This run uses the IHP SG13G2 PDK with a modified .lib file. The gates' delay, capacitance and power values were changed, so the results differ from those of the original IHP SG13G2. The other PDK files (.lef, .gds, wire RC) are unchanged.

### src/rtl/ps2_tone_synth_if.sv
// Purpose: bundles the scan-code strobe from the PS/2 receiver with the tone and status outputs.
// Ports: scan_valid/scan_code flow into the synth; pwm_out, half_period, note_active,
//        note_idx, octave and muted flow out to the audio pin and display logic.
interface ps2_tone_synth_if #(
  parameter int HP_W = 20
) ();
  logic            scan_valid;
  logic [7:0]      scan_code;
  logic            pwm_out;
  logic [HP_W-1:0] half_period;
  logic            note_active;
  logic [2:0]      note_idx;
  logic [1:0]      octave;
  logic            muted;

  // master = scan-code source / status consumer, slave = the tone synth
  modport master (
    output scan_valid, scan_code,
    input  pwm_out, half_period, note_active, note_idx, octave, muted
  );
  modport slave (
    input  scan_valid, scan_code,
    output pwm_out, half_period, note_active, note_idx, octave, muted
  );
endinterface

### src/rtl/ps2_tone_synth.sv
// Purpose: decodes PS/2 set-2 make/break/extended bytes into note, octave and mute state and
//          drives a square wave whose levels each last exactly half_period cycles.
// Latency: status registers update one edge after the strobe; half_period is combinational from them.
// Backpressure: none; every strobed byte is consumed in its cycle.
// Ports: clk, reset (sync, active-low), bus (slave side of ps2_tone_synth_if).
module ps2_tone_synth #(
  parameter int HP_W     = 20,
  parameter int OCT_MAX  = 3,
  parameter bit SHIFT_EN = 1'b1
) (
  input  logic clk,
  input  logic reset,
  ps2_tone_synth_if.slave bus
);

  localparam logic [1:0] OCT_MAX_L = 2'(OCT_MAX);

  typedef enum logic [1:0] {S_IDLE, S_EXT, S_BREAK, S_EXT_BREAK} state_t;

  state_t          state, state_nxt;
  logic            is_make, is_break;
  logic            key_note, key_shift;
  logic [2:0]      key_idx;
  logic            note_active_q, shift_held, z_held, x_held, mute_held, muted_q;
  logic [2:0]      note_idx_q;
  logic [1:0]      oct_reg, oct_eff;
  logic [2:0]      oct_sum;
  logic [31:0]     tbl_raw;
  logic [HP_W-1:0] hp_now, hp_q, cnt;
  logic            pwm_q;

  // Decoder state register
  always_ff @(posedge clk) begin
    if (!reset) state <= S_IDLE;
    else        state <= state_nxt;
  end

  // Decoder next state; flags a plain make or a plain break for the key logic
  always_comb begin
    state_nxt = state;
    is_make   = 1'b0;
    is_break  = 1'b0;
    if (bus.scan_valid) begin
      case (state)
        S_IDLE: begin
          if (bus.scan_code == 8'hE0)      state_nxt = S_EXT;
          else if (bus.scan_code == 8'hF0) state_nxt = S_BREAK;
          else                             is_make   = 1'b1;
        end
        S_EXT:       state_nxt = (bus.scan_code == 8'hF0) ? S_EXT_BREAK : S_IDLE;
        S_BREAK: begin
          is_break  = 1'b1;
          state_nxt = S_IDLE;
        end
        S_EXT_BREAK: state_nxt = S_IDLE;
        default:     state_nxt = S_IDLE;
      endcase
    end
  end

  // Note key lookup
  always_comb begin
    key_note = 1'b1;
    key_idx  = 3'd0;
    case (bus.scan_code)
      8'h23:   key_idx = 3'd0;
      8'h2D:   key_idx = 3'd1;
      8'h3A:   key_idx = 3'd2;
      8'h2B:   key_idx = 3'd3;
      8'h1B:   key_idx = 3'd4;
      8'h4B:   key_idx = 3'd5;
      8'h21:   key_idx = 3'd6;
      default: key_note = 1'b0;
    endcase
  end

  assign key_shift = (bus.scan_code == 8'h12) || (bus.scan_code == 8'h59);

  // Key state. Held flags make octave/mute act on the first make only, so typematic repeats are inert.
  always_ff @(posedge clk) begin
    if (!reset) begin
      note_active_q <= 1'b0;
      note_idx_q    <= 3'd0;
      shift_held    <= 1'b0;
      z_held        <= 1'b0;
      x_held        <= 1'b0;
      mute_held     <= 1'b0;
      muted_q       <= 1'b0;
      oct_reg       <= 2'd0;
    end else begin
      if (is_make) begin
        if (key_note) begin
          note_active_q <= 1'b1;
          note_idx_q    <= key_idx;
        end
        if (key_shift) shift_held <= 1'b1;
        if (bus.scan_code == 8'h1A) begin
          if (!z_held && oct_reg != 2'd0) oct_reg <= oct_reg - 2'd1;
          z_held <= 1'b1;
        end
        if (bus.scan_code == 8'h22) begin
          if (!x_held && oct_reg < OCT_MAX_L) oct_reg <= oct_reg + 2'd1;
          x_held <= 1'b1;
        end
        if (bus.scan_code == 8'h0D) begin
          if (!mute_held) muted_q <= ~muted_q;
          mute_held <= 1'b1;
        end
      end
      if (is_break) begin
        // only releasing the latched note silences it
        if (key_note && note_active_q && key_idx == note_idx_q) begin
          note_active_q <= 1'b0;
          note_idx_q    <= 3'd0;
        end
        if (key_shift)               shift_held <= 1'b0;
        if (bus.scan_code == 8'h1A) z_held     <= 1'b0;
        if (bus.scan_code == 8'h22) x_held     <= 1'b0;
        if (bus.scan_code == 8'h0D) mute_held  <= 1'b0;
      end
    end
  end

  // Shift boost saturates at the same ceiling as the octave register
  assign oct_sum = {1'b0, oct_reg} + {2'b00, SHIFT_EN & shift_held};
  assign oct_eff = (oct_sum > {1'b0, OCT_MAX_L}) ? OCT_MAX_L : oct_sum[1:0];

  // Octave-0 half periods at 100 MHz
  always_comb begin
    case (note_idx_q)
      3'd0:    tbl_raw = 32'd191116;
      3'd1:    tbl_raw = 32'd170264;
      3'd2:    tbl_raw = 32'd151689;
      3'd3:    tbl_raw = 32'd143172;
      3'd4:    tbl_raw = 32'd127551;
      3'd5:    tbl_raw = 32'd113636;
      3'd6:    tbl_raw = 32'd101239;
      default: tbl_raw = 32'd0;
    endcase
  end

  assign hp_now = note_active_q ? (HP_W'(tbl_raw) >> oct_eff) : '0;

  // Tone generator. Any change of half_period (seen as hp_now != hp_q) restarts from low so a
  // retune never produces a short or long level.
  always_ff @(posedge clk) begin
    if (!reset) begin
      hp_q  <= '0;
      cnt   <= '0;
      pwm_q <= 1'b0;
    end else begin
      hp_q <= hp_now;
      if (muted_q || hp_now == '0 || hp_now != hp_q) begin
        cnt   <= '0;
        pwm_q <= 1'b0;
      end else if (cnt == hp_now - HP_W'(1)) begin
        cnt   <= '0;
        pwm_q <= ~pwm_q;
      end else begin
        cnt <= cnt + HP_W'(1);
      end
    end
  end

  assign bus.pwm_out     = pwm_q;
  assign bus.half_period = hp_now;
  assign bus.note_active = note_active_q;
  assign bus.note_idx    = note_idx_q;
  assign bus.octave      = oct_eff;
  assign bus.muted       = muted_q;

endmodule

### src/flat_wrapper.sv
// flat-port wrapper written by rule: the top's interface ports become plain ports
module ps2_tone_synth_flat 
#(
  parameter int HP_W     = 20,
  parameter int OCT_MAX  = 3,
  parameter bit SHIFT_EN = 1'b1
)
  (clk, reset, bus_scan_valid, bus_scan_code, bus_pwm_out, bus_half_period, bus_note_active, bus_note_idx, bus_octave, bus_muted);
  ps2_tone_synth_if #(.HP_W(HP_W)) bus_i ();
  input  logic clk;
  input  logic reset;
  input wire logic [$bits(bus_i.scan_valid)-1:0] bus_scan_valid;
  input wire logic [$bits(bus_i.scan_code)-1:0] bus_scan_code;
  output wire logic [$bits(bus_i.pwm_out)-1:0] bus_pwm_out;
  output wire logic [$bits(bus_i.half_period)-1:0] bus_half_period;
  output wire logic [$bits(bus_i.note_active)-1:0] bus_note_active;
  output wire logic [$bits(bus_i.note_idx)-1:0] bus_note_idx;
  output wire logic [$bits(bus_i.octave)-1:0] bus_octave;
  output wire logic [$bits(bus_i.muted)-1:0] bus_muted;
  assign bus_i.scan_valid = bus_scan_valid;
  assign bus_i.scan_code = bus_scan_code;
  assign bus_pwm_out = bus_i.pwm_out;
  assign bus_half_period = bus_i.half_period;
  assign bus_note_active = bus_i.note_active;
  assign bus_note_idx = bus_i.note_idx;
  assign bus_octave = bus_i.octave;
  assign bus_muted = bus_i.muted;
  ps2_tone_synth #(.HP_W(HP_W), .OCT_MAX(OCT_MAX), .SHIFT_EN(SHIFT_EN)) u_core (.clk(clk), .reset(reset), .bus(bus_i));
endmodule
### config.mk
export PLATFORM = ihp-sg13g2
export DESIGN_NAME = ps2_tone_synth_flat
export DESIGN_NICKNAME = d
export VERILOG_FILES = /design/src/rtl/ps2_tone_synth_if.sv /design/src/rtl/ps2_tone_synth.sv /design/src/flat_wrapper.sv
export SDC_FILE = /design/constraint.sdc
export NUM_CORES = 1
export LEC_CHECK = 0
export BUFFER_PORTS_ARGS = -buffer_cell sg13g2_buf_4
export CELL_PAD_IN_SITES_DETAIL_PLACEMENT = 1
export CELL_PAD_IN_SITES_GLOBAL_PLACEMENT = 1
export CORE_UTILIZATION = 52
export CTS_BUF_LIST = sg13g2_buf_8 sg13g2_buf_16
export DETAILED_ROUTE_END_ITERATION = 16
export LIB_FILES = /design/modified/sg13g2_stdcell_typ_1p20V_25C.lib
export PLACE_DENSITY = 0.86
export SLEW_MARGIN = 20
export SYNTH_ARGS = -nofsm -noshare
export SYNTH_HDL_FRONTEND = slang
export SYNTH_SLANG_ARGS = --single-unit
### constraint.sdc
create_clock -name clk -period 3.55 [get_ports clk]
set_clock_uncertainty 0.2 [all_clocks]
set_input_delay 0.355 -clock clk [delete_from_list [all_inputs] [get_ports clk]]
set_output_delay 0.355 -clock clk [all_outputs]
set_load 0.02 [all_outputs]
### ihp-sg13g2_excerpts/config.mk
# Some lines of ihp-sg13g2/config.mk
# The design's config.mk overrides what is set with ?=.
export DONT_USE_CELLS += \
sg13g2_lgcp_1 \
sg13g2_sighold \
sg13g2_slgcp_1 \
sg13g2_dfrbp_2
export IO_PLACER_V ?= Metal2
export IO_PLACER_H ?= Metal3
export MIN_ROUTING_LAYER    ?= Metal2
export MAX_ROUTING_LAYER    ?= Metal5
### ihp-sg13g2_excerpts/tech.lef
# Some lines of ihp-sg13g2/lef/sg13g2_tech.lef
LAYER Metal1
  TYPE ROUTING ;
  DIRECTION HORIZONTAL ;
  PITCH 0.42 ;
  WIDTH 0.16 ;
END Metal1
LAYER Metal2
  TYPE ROUTING ;
  DIRECTION VERTICAL ;
  PITCH 0.48 ;
  WIDTH 0.20 ;
END Metal2
LAYER Metal3
  TYPE ROUTING ;
  DIRECTION HORIZONTAL ;
  PITCH 0.42 ;
  WIDTH 0.20 ;
END Metal3
LAYER Metal4
  TYPE ROUTING ;
  DIRECTION VERTICAL ;
  PITCH 0.48 ;
  WIDTH 0.20 ;
END Metal4
LAYER Metal5
  TYPE ROUTING ;
  DIRECTION HORIZONTAL ;
  PITCH 0.42 ;
  WIDTH 0.20 ;
END Metal5
# Some lines of ihp-sg13g2/lef/sg13g2_stdcell.lef
SITE CoreSite
  CLASS CORE ;
  SIZE 0.48 BY 3.78 ;
END CoreSite
### ihp-sg13g2_excerpts/setRC.tcl
# Some lines of ihp-sg13g2/setRC.tcl
# kohm/um and pF/um, for estimates until the routed wires are extracted.
set_layer_rc -layer Metal2 -resistance 2.53519E-03 -capacitance 1.69121E-04
set_layer_rc -layer Metal3 -resistance 1.54329E-03 -capacitance 1.82832E-04
set_layer_rc -layer Metal4 -resistance 6.31424E-04 -capacitance 1.66454E-04
set_layer_rc -layer Metal5 -resistance 6.84051E-04 -capacitance 8.57431E-05
set_wire_rc -signal -resistance 2.07259E-03 -capacitance 1.73072E-04
set_wire_rc -clock -resistance 2.48603E-03 -capacitance 1.44812E-04
### ihp-sg13g2_excerpts/modified/cells.lib
/* Modified .lib (not the original IHP SG13G2 values) */
/* An excerpt, not the whole library; the values are the modified ones that the flow read. Cells:
   for some kinds of gate, the type with the most instances after synthesis of the first run. Some
   cells of the worst setup path after layout of the first run are included. Some of that path's
   arcs have their delay table, with only the index points near the path's slews and loads. Of an
   arc's conditions, only those that set its delay on the path are kept. Further tables are
   examples, with their first few index points only. Other cells, attributes and tables are omitted.
   */
/* /design/modified/sg13g2_stdcell_typ_1p20V_25C.lib (modified) */
library (sg13g2_stdcell_typ_1p20V_25C) {
  delay_model : table_lookup;
  capacitive_load_unit (1,pf);
  leakage_power_unit : "1pW";
  time_unit : "1ns";
  voltage_unit : "1V";
  nom_voltage : 1.2;
  power_lut_template (POWER_7x7ds1) {
    variable_1 : input_transition_time;
    variable_2 : total_output_net_capacitance;
  }
  lu_table_template (TIMING_DELAY_7x7ds1) {
    variable_1 : input_net_transition;
    variable_2 : total_output_net_capacitance;
  }
  power_lut_template (passive_POWER_7x1ds1) {
    variable_1 : input_transition_time;
  }
  cell (sg13g2_a21oi_1) {
    area : 9.072;
    cell_leakage_power : 137.372;
    pin (Y) {
      direction : "output";
      function : "!((A1*A2)+B1)";
    }
    pin (A1) {
      direction : "input";
      capacitance : 0.00265225;
    }
    pin (A2) {
      direction : "input";
      capacitance : 0.00268355;
    }
    pin (B1) {
      direction : "input";
      capacitance : 0.0025329;
    }
  }
  cell (sg13g2_a221oi_1) {
    area : 14.5152;
    pin (Y) {
      direction : "output";
      function : "!((A1*A2)+(B1*B2)+C1)";
      timing () {
        related_pin : "A1";
        timing_sense : negative_unate;
        timing_type : combinational;
        when : "(A2 * B1 * !B2 * !C1)";
        cell_rise (TIMING_DELAY_7x7ds1) {
          index_1 ("0.0966, 0.174");
          index_2 ("0.001, 0.0234");
          values ( \
            "0.112164, 0.280374", \
            "0.128493, 0.299425" \
          );
        }
      }
    }
    pin (A1) {
      direction : "input";
      capacitance : 0.00261056;
    }
    pin (A2) {
      direction : "input";
      capacitance : 0.00264217;
    }
    pin (B1) {
      direction : "input";
      capacitance : 0.00257359;
    }
    pin (B2) {
      direction : "input";
      capacitance : 0.00265812;
    }
    pin (C1) {
      direction : "input";
      capacitance : 0.00251319;
    }
  }
  cell (sg13g2_and2_1) {
    area : 9.072;
    cell_leakage_power : 211.919;
    pin (X) {
      direction : "output";
      function : "(A*B)";
      timing () {
        related_pin : "A";
        timing_sense : positive_unate;
        timing_type : combinational;
        cell_rise (TIMING_DELAY_7x7ds1) {
          index_1 ("0.0186, 0.0966");
          index_2 ("0.001, 0.0234, 0.039");
          values ( \
            "0.053701, 0.109416, 0.144816", \
            "0.0797746, 0.136278, 0.171616" \
          );
        }
      }
    }
    pin (A) {
      direction : "input";
      capacitance : 0.00231373;
    }
    pin (B) {
      direction : "input";
      capacitance : 0.00230787;
    }
  }
  cell (sg13g2_buf_1) {
    area : 7.2576;
    cell_leakage_power : 215.118;
    pin (X) {
      direction : "output";
      function : "A";
      timing () {
        related_pin : "A";
        timing_sense : positive_unate;
        timing_type : combinational;
        cell_rise (TIMING_DELAY_7x7ds1) {
          index_1 ("0.0186, 0.0966, 0.174");
          index_2 ("0.039, 0.0648");
          values ( \
            "0.0905679, 0.131567", \
            "0.109939, 0.150873", \
            "0.122176, 0.163179" \
          );
        }
      }
    }
    pin (A) {
      direction : "input";
      capacitance : 0.00244446;
    }
  }
  cell (sg13g2_dfrbpq_1) {
    area : 48.9888;
    cell_leakage_power : 684.091;
    pin (Q) {
      direction : "output";
      function : "IQ";
      timing () {
        related_pin : "CLK";
        timing_sense : non_unate;
        timing_type : rising_edge;
        cell_rise (TIMING_DELAY_7x7ds1) {
          index_1 ("0.0186, 0.0966, 0.174");
          index_2 ("0.0234, 0.039, 0.0648");
          values ( \
            "0.110778, 0.132436, 0.168371", \
            "0.129851, 0.151567, 0.187323", \
            "0.142625, 0.164335, 0.200086" \
          );
        }
      }
    }
    pin (CLK) {
      direction : "input";
      capacitance : 0.00304665;
      internal_power () {
        rise_power (passive_POWER_7x1ds1) {
          index_1 ("0.0186, 0.0966");
          values ( \
            "0.00872697, 0.0084218" \
          );
        }
      }
    }
    pin (D) {
      direction : "input";
      capacitance : 0.00156158;
    }
    pin (RESET_B) {
      direction : "input";
      capacitance : 0.00559533;
    }
    ff (IQ,IQN) {
      clear : "RESET_B'";
      clocked_on : "CLK";
      next_state : "D";
    }
  }
  cell (sg13g2_inv_1) {
    area : 5.4432;
    cell_leakage_power : 63.6332;
    pin (Y) {
      direction : "output";
      function : "!(A)";
      timing () {
        related_pin : "A";
        timing_sense : negative_unate;
        timing_type : combinational;
        cell_rise (TIMING_DELAY_7x7ds1) {
          index_1 ("0.0186, 0.0966");
          index_2 ("0.001, 0.0234");
          values ( \
            "0.0117219, 0.0483912", \
            "0.022705, 0.072606" \
          );
        }
      }
    }
    pin (A) {
      direction : "input";
      capacitance : 0.00312552;
    }
  }
  cell (sg13g2_mux2_1) {
    area : 18.144;
    cell_leakage_power : 312.851;
    pin (X) {
      direction : "output";
      function : "(!S*A0)+(S*A1)";
      timing () {
        related_pin : "A0";
        timing_sense : positive_unate;
        timing_type : combinational;
        cell_rise (TIMING_DELAY_7x7ds1) {
          index_1 ("0.0186, 0.0966, 0.174");
          index_2 ("0.001, 0.0234, 0.039");
          values ( \
            "0.0536561, 0.101618, 0.131766", \
            "0.0777754, 0.125964, 0.156177", \
            "0.0941884, 0.142983, 0.173293" \
          );
        }
      }
    }
    pin (A0) {
      direction : "input";
      capacitance : 0.00278055;
    }
    pin (A1) {
      direction : "input";
      capacitance : 0.00288461;
    }
    pin (S) {
      direction : "input";
      capacitance : 0.00505031;
    }
  }
  cell (sg13g2_nand2_1) {
    area : 7.2576;
    cell_leakage_power : 165.741;
    pin (Y) {
      direction : "output";
      function : "!(A*B)";
    }
    pin (A) {
      direction : "input";
      capacitance : 0.0032611;
    }
    pin (B) {
      direction : "input";
      capacitance : 0.00336528;
    }
  }
  cell (sg13g2_nand2b_2) {
    area : 14.5152;
    pin (Y) {
      direction : "output";
      function : "!(!A_N*B)";
      timing () {
        related_pin : "B";
        timing_sense : negative_unate;
        timing_type : combinational;
        cell_rise (TIMING_DELAY_7x7ds1) {
          index_1 ("0.0186, 0.0966, 0.174, 0.3294");
          index_2 ("0.001, 0.0468, 0.078, 0.1296");
          values ( \
            "0.0131583, 0.0562312, 0.0843778, 0.130822", \
            "0.0251331, 0.0840008, 0.113134, 0.159829", \
            "0.0309578, 0.105822, 0.138453, 0.186935", \
            "0.0378996, 0.139829, 0.180922, 0.237354" \
          );
        }
      }
    }
    pin (A_N) {
      direction : "input";
      capacitance : 0.00248564;
    }
    pin (B) {
      direction : "input";
      capacitance : 0.0063457;
    }
  }
  cell (sg13g2_nor2_1) {
    area : 7.2576;
    cell_leakage_power : 83.7527;
    pin (Y) {
      direction : "output";
      function : "!(A+B)";
    }
    pin (A) {
      direction : "input";
      capacitance : 0.00334475;
    }
    pin (B) {
      direction : "input";
      capacitance : 0.00321097;
    }
  }
  cell (sg13g2_nor2_2) {
    area : 10.8864;
    pin (Y) {
      direction : "output";
      function : "!(A+B)";
      timing () {
        related_pin : "A";
        timing_sense : negative_unate;
        timing_type : combinational;
        cell_fall (TIMING_DELAY_7x7ds1) {
          index_1 ("0.0186, 0.0966, 0.174");
          index_2 ("0.001, 0.0234");
          values ( \
            "0.0156056, 0.0335392", \
            "0.0322673, 0.0606976", \
            "0.0416387, 0.0790601" \
          );
        }
      }
    }
    pin (A) {
      direction : "input";
      capacitance : 0.00638365;
    }
    pin (B) {
      direction : "input";
      capacitance : 0.00616475;
    }
  }
  cell (sg13g2_o21ai_1) {
    area : 9.072;
    cell_leakage_power : 249.481;
    pin (Y) {
      direction : "output";
      function : "!((A1+A2)*B1)";
      timing () {
        related_pin : "A1";
        timing_sense : negative_unate;
        timing_type : combinational;
        cell_rise (TIMING_DELAY_7x7ds1) {
          index_1 ("0.0186, 0.0966");
          index_2 ("0.001, 0.0234, 0.039");
          values ( \
            "0.0501311, 0.16772, 0.248238", \
            "0.0715112, 0.192024, 0.272754" \
          );
        }
      }
      internal_power () {
        related_pin : "B1";
        rise_power (POWER_7x7ds1) {
          index_1 ("0.0186, 0.0966");
          index_2 ("0.001, 0.0234");
          values ( \
            "0.00226124, 0.00294696", \
            "0.00205646, 0.00263182" \
          );
        }
      }
    }
    pin (A1) {
      direction : "input";
      capacitance : 0.00276467;
    }
    pin (A2) {
      direction : "input";
      capacitance : 0.00273929;
    }
    pin (B1) {
      direction : "input";
      capacitance : 0.0026319;
    }
  }
  cell (sg13g2_or2_1) {
    area : 9.072;
    cell_leakage_power : 186.13;
    pin (X) {
      direction : "output";
      function : "(A+B)";
      timing () {
        related_pin : "A";
        timing_sense : positive_unate;
        timing_type : combinational;
        cell_rise (TIMING_DELAY_7x7ds1) {
          index_1 ("0.0186, 0.0966, 0.174");
          index_2 ("0.001, 0.0234, 0.039");
          values ( \
            "0.0293107, 0.0636173, 0.0862025", \
            "0.0486358, 0.0832146, 0.105827", \
            "0.0610984, 0.0961293, 0.118721" \
          );
        }
      }
    }
    pin (A) {
      direction : "input";
      capacitance : 0.00212313;
    }
    pin (B) {
      direction : "input";
      capacitance : 0.00197552;
    }
  }
  cell (sg13g2_tiehi) {
    area : 7.2576;
    cell_leakage_power : 110.906;
    pin (L_HI) {
      direction : "output";
      function : "1";
    }
  }
  cell (sg13g2_xnor2_1) {
    area : 14.5152;
    cell_leakage_power : 403.168;
    pin (Y) {
      direction : "output";
      function : "!(A^B)";
      timing () {
        related_pin : "A";
        timing_sense : non_unate;
        timing_type : combinational;
        cell_rise (TIMING_DELAY_7x7ds1) {
          index_1 ("0.0186, 0.0966, 0.174");
          index_2 ("0.001, 0.0234");
          values ( \
            "0.0375333, 0.128626", \
            "0.0565371, 0.150822", \
            "0.0683426, 0.169993" \
          );
        }
      }
      internal_power () {
        related_pin : "B";
        rise_power (POWER_7x7ds1) {
          index_1 ("0.0186, 0.0966");
          index_2 ("0.001, 0.0234, 0.039");
          values ( \
            "0.00835239, 0.00831768, 0.00812819", \
            "0.00799834, 0.00816388, 0.00812365" \
          );
        }
      }
    }
    pin (A) {
      direction : "input";
      capacitance : 0.00477852;
    }
    pin (B) {
      direction : "input";
      capacitance : 0.00432506;
    }
  }
}
(results with the modified .lib)
* Word-level counts from Yosys, hierarchy flattened *
Index checks and enable logic that the tools add are counted.

word-level totals
  register bits = 54
  input port bits = 11
  output and inout bits = 28
  logic and storage cells = 113

operators by class
  $add $sub $neg = 5
  order comparisons = 2
  equality and inequality tests = 27
  shift-type cells = 1
  mux-type cells = 43
  bitwise logic cells = 4
  reduce and logical (&&, ||, !) cells = 19

operator list
  cell                   number
  $pmux 18 s7            1
  $eq 8x6->1 const B     6
  $mux 1                 27
  $eq 8x5->1 const B     3
  $add 20x1->20 const B  1
  $eq 20x20->1           1
  $logic_not 20->1       1
  $mux 20                1
  $ne 20x20->1           1
  $shr 18x2->20          1
  $sub 20x1->20 const B  1
  $pmux 3 s6             1
  $eq 8x7->1 const B     2
  $eq 8x8->1 const B     2
  $mux 2                 8
  $mux 3                 4
  $eq 3x3->1 const B     3
  $eq 8x4->1 const B     1
  $reduce_or 7->1        1
  $eq 3x2->1 const B     2
  $pmux 2 s3             1
  $eq 2x2->1 const B     2
  $logic_and 1x1->1      4
  $not 1->1              4
  other kinds (18)       22

* Longest topological paths before layout *
Gate-level depths: netlist of the first run.

  depth after elaboration = 9
  gate-level depth with buffers = 15
  mapped depth without buffers = 12

* Worst setup path before layout of the first run *
Ideal clock, no wire load.

  path type = register -> register
  start point = reg u_core.note_idx_q[0], in the netlist u_core.bus.note_idx[0]
  end point = reg u_core.cnt[1]
  data arrival time = 1,126 ps
  data required time = 3,291 ps
  slack = 2,165 ps
  stages on the path, launching flop included = 13
  path buffers = 4
  period minus slack after synthesis = 1,385 ps
  cells stage by stage = dfrbpq_1 buf_2 buf_2 buf_1 a21oi_1 nor4_2 xnor2_1 nand4_1 nor4_2 nand4_1 nand2b_2 buf_8 a21oi_2

on the way
  cells in the longest elaborated chain, start to end = 8

ends and longest elaborated chain
  what                                                                   line                   RTL
  start, declared                                                        ps2_tone_synth.sv:25   logic [2:0] note_idx_q;
  start signal, assigned                                                 ps2_tone_synth.sv:94   note_idx_q <= key_idx;
  $eq 3x3->1, or another cell as far along                               ps2_tone_synth.sv:130  case (note_idx_q)
  $pmux 18 s7 (*)                                                        ps2_tone_synth.sv:130
  $shr 18x2->20 (*)                                                      ps2_tone_synth.sv:142  assign hp_now = note_active_q ? (HP_W'(tbl_raw) >> oct_eff) : '0;
  $mux 20 (*)                                                            ps2_tone_synth.sv:142
  via bus_half_period[8]                                                 flat_wrapper.sv:15     output wire logic [$bits(bus_i.half_period)-1:0] bus_half_period;
  parallel branches: the longest is 3 deep, another holds $sub 20x1->20  -
  $reduce_or 3->1 (no source line) (*)                                   -
  end signal, assigned                                                   ps2_tone_synth.sv:160  cnt <= cnt + HP_W'(1);
  end, declared                                                          ps2_tone_synth.sv:29   logic [HP_W-1:0] hp_now, hp_q, cnt;

Mark *: on every way through the listed nets, which the timed path passes.
A chain may end at the register's enable or synchronous reset.

* Worst setup path in the final report of the first run *
  start point = reg u_core.note_idx_q[2], in the netlist u_core.bus.note_idx[2]
  end point = reg u_core.cnt[15]

on the way
  cells in the longest elaborated chain, start to end = 8

ends and longest elaborated chain
  what                                                                   line
  $eq 3x3->1, or another cell as far along                               ps2_tone_synth.sv:130
  $pmux 18 s7 (*)                                                        ps2_tone_synth.sv:130
  $shr 18x2->20 (*)                                                      ps2_tone_synth.sv:142
  $mux 20 (*)                                                            ps2_tone_synth.sv:142
  parallel branches: the longest is 3 deep, another holds $sub 20x1->20  -
  $reduce_or 3->1 (no source line) (*)                                   -

Every way passes the cells marked *.

* Cells and area after synthesis of the first run, for the excerpt's cell types *
instances and area
  cell type                      number  area of all instances (um^2)
  nor2_1                         54      391.9
  dfrbpq_1                       52      2,547.4
  o21ai_1                        48      435.5
  nand2_1                        38      275.8
  a21oi_1                        37      335.7
  xnor2_1                        32      464.5
  a221oi_1                       29      420.9
  buf_1                          29      210.5
  inv_1                          27      147.0
  and2_1                         26      235.9
  nor2_2                         23      250.4
  or2_1                          12      108.9
  mux2_1                         3       54.4
  nand2b_2                       2       29.0
  tiehi                          1       7.3
  types not in the excerpt (25)  232     2,697.3
  all cells                      645     8,612.3

* Slew, load and delay along the final worst setup path of the first run *
Extracted parasitics: loads include the wires, and delays are computed at the effective capacitance, not at the whole load.

launch
  path type = register -> register
  launch clock arrival = 0.0946 ns

arcs
  cell type  timing arc  transitions   input wire delay (ns)  input slew (ns)  load (pF)  arc delay (ns)  arrival at the output (ns)
  dfrbpq_1   CLK to Q    rise to rise  0.0000                 0.0181           0.0268     0.1151          0.2097
  buf_1      A to X      rise to rise  0.0004                 0.0572           0.0429     0.1058          0.3160
  buf_1      A to X      rise to rise  0.0005                 0.1026           0.0443     0.1187          0.4352
  buf_1      A to X      rise to rise  0.0010                 0.1057           0.0443     0.1189          0.5551
  nor2b_1    B_N to Y    rise to rise  0.0014                 0.1057           0.0256     0.1661          0.7226
  a22oi_1    B1 to Y     rise to fall  0.0003                 0.1470           0.0104     0.1025          0.8254
  o21ai_1    A1 to Y     fall to rise  0.0001                 0.0780           0.0112     0.1208          0.9464
  a221oi_1   C1 to Y     rise to fall  0.0001                 0.1104           0.0326     0.1261          1.0726
  a221oi_1   A2 to Y     fall to rise  0.0006                 0.1842           0.0057     0.1778          1.2509
  nand4_1    B to Y      rise to fall  0.0001                 0.1188           0.0111     0.1215          1.3726
  a221oi_1   A1 to Y     fall to rise  0.0002                 0.1029           0.0063     0.1533          1.5260
  nand4_1    B to Y      rise to fall  0.0001                 0.1195           0.0127     0.1305          1.6566
  nand2b_2   B to Y      fall to rise  0.0002                 0.1178           0.0610     0.1029          1.7596
  buf_1      A to X      rise to rise  0.0017                 0.0911           0.0610     0.1430          1.9044
  nor2_2     A to Y      rise to fall  0.0008                 0.1438           0.0059     0.0453          1.9505

end of the path
  data arrival time = 1.9505 ns
  data required time = 3.3888 ns
  slack = 1.4383 ns

(results with the modified .lib)
==> impl_metrics.json, run 1 <==
{
  "r2r-start": "u_core.bus.note_idx[2]",
  "clockBufferDepth": 2,
  "slew_headroom_pct": 83.4,
  "rsz0062_at_grt": "no",
  "postPlaceCellArea_mm2": 0.00916,
  "dr.pass1.iters": 5,
  "synth.top_cells.by_area": "dfrbpq_1 30%, xnor2_1 5.4%, o21ai_1 5.1%, a221oi_1 4.9%, nor2_1 4.6%",
  "switching_power_mw": 0.205,
  "drt_iter0_drc": 428,
  "grt_pass1_vias": 5006,
  "core_area_mm2": 0.0160,
  "synth_seq_cells": 52,
  "design_area_mm2": 0.00953,
  "regMostFlops": "u_core.cnt",
  "n_tap_cell": 0,
  "maxCapViolCount": 0,
  "grt-ovfl-total": 0,
  "path_class": "reg -> reg",
  "diodes": 0,
  "p_clk_share_pct": 31.4,
  "initial_core_util_pct": 53.9,
  "synthCells": 645,
  "avgSynthCellArea_um2": 13.4,
  "final_hold_viol_count": 0,
  "grt.total_usage_pct": 11.6,
  "final_nets": 752,
  "worst_pin_slew_ns": 0.416,
  "p_int_mw": 0.804,
  "yosys_warnings": 1,
  "setup_violations": 0,
  "final_max_slew_viol_count": 0,
  "hp-start": "u_core.state[0]",
  "ant_nets": 0,
  "synth_area_leader_cell": "dfrbpq_1",
  "antenna_found_initial": 0,
  "drive_gt1_share_pct": 12.2,
  "critPathLaunchType": "register",
  "wirelength_um": 22400,
  "routedWlPerCell_um": 30.2,
  "cts_tree": "built",
  "syn_area_mm2": 0.00861,
  "finalCriticalPeriod_ns": 2.11,
  "pwr-share-seq_pct": 62.5,
  "fp.dieW_um": 164,
  "post_drt_via_cell_ratio": 6.75,
  "yosysSeqAreaShare_pct": 29.6,
  "grt_pass1_wl_um": 35200,
  "setup-tns-final_ns": 0,
  "grt_max_degree": 9,
  "yosysMostFrequentCell": "nor2_1",
  "worstHoldPathType": "reg -> reg",
  "numCtsBuffers": 9,
  "die_area_mm2": 0.0268,
  "power.total_mw": 1.01,
  "num_rows": 33,
  "cts_max_level": 3,
  "combPwrFrac_pct": 6.2,
  "dp.cells": 722,
  "cellPowerDensity_mw_per_mm2": 106,
  "drc": 0,
  "cts-root-buf": "buf_8",
  "stdcell_count": 743,
  "swShare_pct": 20.3,
  "critical_path_required_ns": 3.39,
  "worst_ir_drop_vdd_mv": 2.09,
  "end_kind": "register",
  "synth-main-ff-cell": "dfrbpq_1",
  "leakagePower_nw": 647,
  "synthToLayoutAreaGrowth_pct": 10.6,
  "globalplace.congestion": 0.536,
  "ctsHoldBuffers": 8,
  "synth_commonest_cells": "54 x nor2_1, 52 x dfrbpq_1, 48 x o21ai_1, 38 x nand2_1, 37 x a21oi_1",
  "crit_path_max_fanout": 8,
  "post_synth_num_cell_types": 40,
  "crit_start": "u_core.bus.note_idx[2]",
  "fillers": 1189,
  "synth_top_area_share_pct": 29.6,
  "place_hpwl_um": 17700,
  "clock_latency_ns": 0.10,
  "cp.arrival_ns": 1.95,
  "cts.sinks": 52,
  "drv_fanout": 0,
  "fin_crit_sh_pct": 59.5,
  "cts_setup_buffers": 0,
  "port_buffers": 36,
  "outcome": "finished clean",
  "vias": 5013,
  "cts_resized": 0,
  "max_clock_freq_mhz": 474,
  "design.portCount": 39,
  "die_height_um": 164,
  "clk_pin_slew_worst_paths_ns": 0.02,
  "largest_register_ff_count": 20
}
==> metrics by stage <==
step / hold slack (ns) / setup slack [ns] / util, %
global placement: -0.0442 / 1.50 / 57.3
finish: 0.00572 / 1.44 / 59.6
detailed placement: -0.0415 / 1.50 / 57.3
CTS: 0.00436 / 1.49 / 59.6
global route: 0.0140 / 1.23 / 59.6
floorplan: -0.0511 / 2.17 / -
==> cells in the final DEF, fill, tap and decap left out, drive strengths merged, types with 8 or more instances in the layout <==
cell          n
a21oi        42
a221oi       29
a22oi        18
and2         27
buf          95
dfrbpq       52
dlygate4sd3   8
inv          36
nand2        41
nand2b       27
nand3        24
nand4        18
nor2         77
nor2b        22
nor3         18
nor4         12
o21ai        48
or2          12
tiehi        52
xnor2        32
xor2         20
==> path summary, 6_finish.rpt <==
check	end	slack (ns)	cells after the start
max	u_core.cnt[15]	1.44	14
min	u_core.state[0]	0.006	2
max reg2reg	u_core.cnt[15]	1.44	14
min reg2reg	u_core.state[0]	0.006	2
==> power groups by stage <==
| stage | logic [mW] | clock network, mW | registers (mW) |
|---|---|---|---|
| 5_1_grt | 0.0692 | 0.340 | 0.631 |
| 3_3_place_gp | 0.0576 | 0 | 0.635 |
| 6_report | 0.0623 | 0.317 | 0.631 |
| 3_5_place_dp | 0.0596 | 0 | 0.635 |
| 4_1_cts | 0.0603 | 0.323 | 0.631 |
| 2_1_floorplan | 0.0414 | 0 | 0.635 |
==> layer usage <==
metal   vias to the layer above  track usage [%]  wire [um]
Metal1                     2407                -          -
Metal2                     2395             29.8      11500
Metal3                      209             17.4       9650
Metal4                        2            0.514       1250
Metal5                        -                0         34
==> cell type report <==
type,instances,area (um^2),area share (%)
inverter,32,183,1.92
tie,54,392,4.11
timing repair buffer,94,1020,10.7
sequential,52,2550,26.7
clock buffer,9,212,2.23
clock inverter,4,21.8,0.229
multi-input combinational,498,5150,54.1
==> critical path: stages (launching register included) <==
cell      delay, ns
dfrbpq_1       0.12
buf_1          0.11
buf_1          0.12
buf_1          0.12
nor2b_1        0.17
a22oi_1        0.10
o21ai_1        0.12
a221oi_1       0.13
a221oi_1       0.18
nand4_1        0.12
a221oi_1       0.15
nand4_1        0.13
nand2b_2       0.10
buf_1          0.14
nor2_2         0.05
==> cells by family (layout without fill, tap and decap cells) <==
family	Yosys count	count (layout)	synth area share, %
compound gates	144	144	18.0
flops	52	52	29.6
other cells	2	54	0.169
mux	3	3	0.632
buf+inv	93	139	10.4
simple gates	299	299	32.4
xor+xnor	52	52	8.76
Note: power is estimated with default switching activity, not from simulation.
==> run 2, diff against run 1 <==
Settings changed: ABC_AREA from default to 1, CORE_UTILIZATION 52 to 46, PLACE_DENSITY 0.86 to 0.8.
Clock period 3.55 ns to 2 ns, I/O delays scaled along.
(results with the modified .lib)
==> impl_metrics.json, run 2 <==
{
  "holdWs_ns": -0.00444,
  "synth_area_leader_cell": "dfrbpq_1",
  "yosysMostFrequentCell": "nand2_1",
  "end_kind": "register",
  "synth_commonest_cells": "129 x nand2_1, 83 x inv_1, 68 x nor2_1, 53 x nand3_1, 52 x dfrbpq_1",
  "syn_area_mm2": 0.00692,
  "core_area_mm2": 0.0148,
  "drt_iter0_drc": 236,
  "grt_pass1_vias": 4082,
  "die_area_mm2": 0.0249,
  "synth-main-ff-cell": "dfrbpq_1",
  "worst_ir_drop_vdd_mv": 11.8,
  "maxCapViolCount": 0,
  "grt_pass1_wl_um": 24600,
  "place_hpwl_um": 12100,
  "antenna_found_initial": 0,
  "path_class": "reg -> reg",
  "rsz0062_at_grt": "no",
  "n_tap_cell": 0,
  "design.portCount": 39,
  "synth_top_area_share_pct": 36.8,
  "synth_seq_cells": 52,
  "ant_nets": 0,
  "fp.dieW_um": 158,
  "cts.sinks": 52,
  "cts_max_level": 3,
  "drv_fanout": 0,
  "vias": 3693,
  "synth.top_cells.by_area": "dfrbpq_1 37%, nand2_1 14%, nor2_1 7.1%, nand3_1 6.9%, inv_1 6.5%",
  "worst_pin_slew_ns": 0.247,
  "die_height_um": 158,
  "power.total_mw": 1.80,
  "num_rows": 32,
  "dr.pass1.iters": 4,
  "leakagePower_nw": 699,
  "cp.arrival_ns": 1.65,
  "grt-ovfl-total": 0,
  "routedWlPerCell_um": 21.8,
  "finalCriticalPeriod_ns": 1.81,
  "max_clock_freq_mhz": 553,
  "fin_crit_sh_pct": 90.5,
  "clk_pin_slew_worst_paths_ns": 0.02,
  "final_hold_viol_count": 3,
  "synthToLayoutAreaGrowth_pct": 17.1,
  "final_max_slew_viol_count": 0,
  "violations": "hold timing",
  "drc": 0,
  "yosys_warnings": 1,
  "critical_path_required_ns": 1.84,
  "clock_latency_ns": 0.10,
  "diodes": 0,
  "setup_violations": 0,
  "yosysSeqAreaShare_pct": 36.8,
  "largest_register_ff_count": 20,
  "post_drt_via_cell_ratio": 5.44,
  "worstHoldPathType": "reg -> reg",
  "wirelength_um": 14800,
  "avgSynthCellArea_um2": 12.2,
  "crit_path_max_fanout": 8,
  "outcome": "complete, but fails checks",
  "port_buffers": 36,
  "setup-tns-final_ns": 0,
  "grt_max_degree": 9,
  "grt.total_usage_pct": 8.55,
  "drive_gt1_share_pct": 10.6,
  "globalplace.congestion": 0.478,
  "post_synth_num_cell_types": 32,
  "cts_tree": "built",
  "clockBufferDepth": 2,
  "cts-root-buf": "buf_8",
  "initial_core_util_pct": 46.8,
  "cellPowerDensity_mw_per_mm2": 223,
  "final_cell_mix": "129 x nand2_1, 87 x inv_1, 67 x nor2_1",
  "regMostFlops": "u_core.cnt",
  "layout_commonest_cell": "nand2_1",
  "final_nets": 688,
  "slew_headroom_pct": 90.1,
  "critPathLaunchType": "register",
  "fillers": 1115,
  "numCtsBuffers": 9,
  "synthCells": 569
}
run 2: cell count changes after synthesis, sizes merged, moves of 13 or more:
cell | before | now
nand2 | 41 | 136
inv | 32 | 86
buf | 61 | 23
a21oi | 42 | 12
nand3 | 24 | 53
and2 | 27 | 0
a221oi | 29 | 6
o21ai | 48 | 28
a22oi | 18 | 3
nor2b | 22 | 7
xor2 | 20 | 7
run 2: worst paths after layout:
kind	depth (start not counted)	start	end	slack (ns)
setup / recovery	16	u_core.shift_held	u_core.cnt[0]	0.19
hold / removal	2	u_core.state[1]	u_core.state[1]	-0.004
setup reg to reg	16	u_core.shift_held	u_core.cnt[0]	0.19
hold reg to reg	2	u_core.state[1]	u_core.state[1]	-0.004
run 2: logic make-up after synthesis:
| kind of cell | after synthesis | share of synthesized area [%] |
|---|---|---|
| buffers and inverters | 109 | 10.9 |
| xor gates and xnor gates | 29 | 6.08 |
| DFF | 52 | 36.8 |
| and+or+nand+nor | 327 | 38.8 |
| other | 2 | 0.210 |
| AOI/OAI and AO/OA | 50 | 7.15 |
run 2: report_power, final:
part | internal, mW | switching, mW | total [mW]
clock | 0.273 | 0.290 | 0.563
sequential | 1.12 | 0.00328 | 1.13
combinational | 0.0342 | 0.0801 | 0.114
total | 1.43 | 0.373 | 1.80
run 2: through the flow:
step / area [um^2] / utilization [%] / cells / setup slack [ns] / hold WS (ns)
final: 8100 / 54.7 / 679 / 0.191 / -0.00444
after global routing: 8100 / 54.7 / 679 / 0.00966 / 0.0168
after CTS: 8040 / 54.3 / 671 / 0.0797 / 0.000953
after detailed placement: 7650 / 51.7 / 649 / 0.180 / -0.0477
after global placement: 7650 / 51.7 / 649 / 0.252 / -0.0499
after floorplan: 7300 / - / 621 / 0.637 / -0.0637
run 2: final cells by class:
cell class	instances	area [um^2]	share of cell area [%]
multi-input cells	406	3610	44.6
flip-flops and latches	52	2550	31.4
repair buffers	68	842	10.4
inverters	86	477	5.89
tie cells	54	392	4.84
clock buffers	9	212	2.62
clock inverters	4	21.8	0.269
run 2: timing repair:
item | in CTS | in global routing
endpoints found under the hold margin | 11 | 0
gates resized for setup | 0 | 2
setup buffers | 0 | 8
hold buffers | 9 | 0
setup endpoints to repair | 0 | 7
run 2: layer usage:
layer / vias up / part of all wire [%] / wire length [um] / GRT usage (%)
Metal5: - / 0 / 0 / 0
Metal2: 1672 / 53 / 7870 / 20.7
Metal4: 0 / 1.3 / 191 / 0
Metal3: 33 / 45 / 6720 / 14.2
Metal1: 1988 / - / - / -
run 2: worst max-delay path: stages (launching register included):
cell,delay [ns]
dfrbpq_1,0.09
dlygate4sd3_1,0.21
inv_1,0.02
nand2_1,0.05
nor2b_2,0.13
buf_1,0.10
nand3_1,0.08
nand3_1,0.04
nand2_1,0.09
xor2_1,0.08
a221oi_1,0.12
nand3b_1,0.09
nor3_1,0.14
nand2_2,0.10
buf_2,0.08
buf_1,0.08
nor2_1,0.04
==> run 3, diff against run 2 <==
Settings changed: PLACE_DENSITY 0.8 to default, PLACE_DENSITY_LB_ADDON from default to 0.12, REMOVE_ABC_BUFFERS from default to 1.
(results with the modified .lib)
==> impl_metrics.json, run 3 (synthesis gave the netlist of run 2 again) <==
{
  "ant_nets": 0,
  "crit_path_max_fanout": 8,
  "final_max_slew_viol_count": 0,
  "post_drt_via_cell_ratio": 5.37,
  "fin_ws_ns": 0.168,
  "r2r_slack_ns": 0.17,
  "grt.total_usage_pct": 8.42,
  "maxCapViolCount": 0,
  "clk_pin_slew_worst_paths_ns": 0.02,
  "drv_fanout": 0,
  "finalCriticalPeriod_ns": 1.83,
  "critPathLaunchType": "register",
  "cellPowerDensity_mw_per_mm2": 224,
  "dr.pass1.iters": 4,
  "layout_commonest_cell": "nand2_1",
  "grt-ovfl-total": 0,
  "fillers": 1139,
  "final_cell_mix": "129 x nand2_1, 87 x inv_1, 68 x nor2_1",
  "clockBufferDepth": 2,
  "wirelength_um": 14700,
  "setup_violations": 0,
  "synthToLayoutAreaGrowth_pct": 16.2,
  "cts_tree": "built",
  "grt_max_degree": 9,
  "num_rows": 32,
  "max_clock_freq_mhz": 546,
  "cts.sinks": 52,
  "final_nets": 680,
  "place_hpwl_um": 12100,
  "cts-root-buf": "buf_8",
  "numCtsBuffers": 9,
  "stdcell_count": 671,
  "rr_endpoint": "u_core.cnt[16]",
  "globalplace.congestion": 0.474,
  "fp.dieW_um": 158,
  "vias": 3603,
  "dp.cells": 648,
  "largest_register_ff_count": 20,
  "end_kind": "register",
  "worstHoldPathType": "reg -> reg",
  "n_tap_cell": 0,
  "routedWlPerCell_um": 22.0,
  "hp-start": "u_core.cnt[14]",
  "port_buffers": 36,
  "clock_latency_ns": 0.10,
  "leakagePower_nw": 694,
  "worst_pin_slew_ns": 0.277,
  "die_area_mm2": 0.0249,
  "cts_max_level": 3,
  "setup-tns-final_ns": 0,
  "final_hold_viol_count": 0,
  "hold_depth": 2,
  "r2r-start": "u_core.shift_held",
  "drive_gt1_share_pct": 10.1,
  "reg2reg_depth": 21,
  "grt_pass1_vias": 3751,
  "diodes": 0,
  "core_area_mm2": 0.0148,
  "design_area_mm2": 0.00804,
  "initial_core_util_pct": 46.8,
  "antenna_found_initial": 0,
  "postPlaceCellArea_mm2": 0.00765,
  "drt_iter0_drc": 180,
  "drc": 0,
  "rsz0062_at_grt": "no",
  "cts_resized": 0,
  "die_height_um": 158,
  "regMostFlops": "u_core.cnt",
  "outcome": "finished clean",
  "power.total_mw": 1.80,
  "design.portCount": 39,
  "dp_slack_ns": 0.244,
  "fin_crit_sh_pct": 91.6,
  "worst_ir_drop_vdd_mv": 5.69,
  "cp.arrival_ns": 1.67,
  "holdPathEnd": "u_core.cnt[14]",
  "grt_pass1_wl_um": 24100,
  "critical_path_required_ns": 1.84,
  "path_class": "reg -> reg",
  "slew_headroom_pct": 89.0
}
-- run 3: cell types whose count changed in the layout (fill, tap and decap cells not counted), sizes merged --
cell,before,now
buf,68,59
dlygate4sd3,9,10
-- run 3: worst max path at each step --
stage / startpoint / to / slack [ns] / depth (start not counted)
global route: u_core.shift_held / u_core.cnt[16] / 0.03 / 21
floorplan: u_core.oct_reg[0] / u_core.cnt[0] / 0.41 / 15
global placement: u_core.bus.note_idx[0] / u_core.cnt[16] / 0.30 / 21
finish: u_core.shift_held / u_core.cnt[16] / 0.17 / 21
CTS: u_core.shift_held / u_core.cnt[16] / 0.17 / 21
detailed placement: u_core.bus.note_idx[0] / u_core.cnt[16] / 0.24 / 21
-- run 3: layout make-up --
type	count	area [um^2]	area share, %
clock inverters	4	21.8	0.271
tie cells	54	392	4.87
inverters	86	477	5.93
flip-flops and latches	52	2550	31.7
clock buffers	9	212	2.64
multi-input cells	406	3600	44.8
repair buffers	60	789	9.81
-- run 3: repair_timing --
item | in CTS | in global routing
hold buffers | 10 | 0
setup buffers | 0 | 0
hold endpoints to repair | 9 | 0
-- run 3: power breakdown --
| part | internal [mW] | switching, mW |
|---|---|---|
| clock | 0.273 | 0.286 |
| combinational | 0.0343 | 0.0808 |
| sequential | 1.12 | 0.00342 |
| total | 1.43 | 0.370 |
-- run 3: layer usage --
layer / wire length [um] / vias to the layer above / GRT usage, % / part of all wire (%)
Metal1: - / 1977 / - / -
Metal2: 7970 / 1589 / 21.4 / 54
Metal3: 6570 / 35 / 13.2 / 45
Metal4: 178 / 2 / 0 / 1.2
Metal5: 13 / - / 0 / 0.088
-- run 3: stage by stage --
step | hold WS, ns | util [%]
6_report | 0.000208 | 54.3
5_1_grt | 0.0117 | 54.3
4_1_cts | 0.000584 | 54.3
3_5_place_dp | -0.0461 | 51.6
3_3_place_gp | -0.0499 | 51.6
2_1_floorplan | -0.0629 | -
-- run 3: critical path: stages (launching register included) --
cell and delay (ns):
dfrbpq_1 0.09, dlygate4sd3_1 0.21, inv_1 0.02, nand2_1 0.06, nor2b_2 0.09, nand2_1 0.03
nand2_1 0.04, o21ai_1 0.23, inv_1 0.07, nand3_1 0.10, buf_2 0.08, buf_1 0.06
nand2_1 0.04, nand2_1 0.02, nand2_1 0.03, nor2_1 0.04, nand2_1 0.03, nor2b_1 0.07
nand2_1 0.06, nand2_2 0.05, buf_1 0.10, nor2_1 0.04
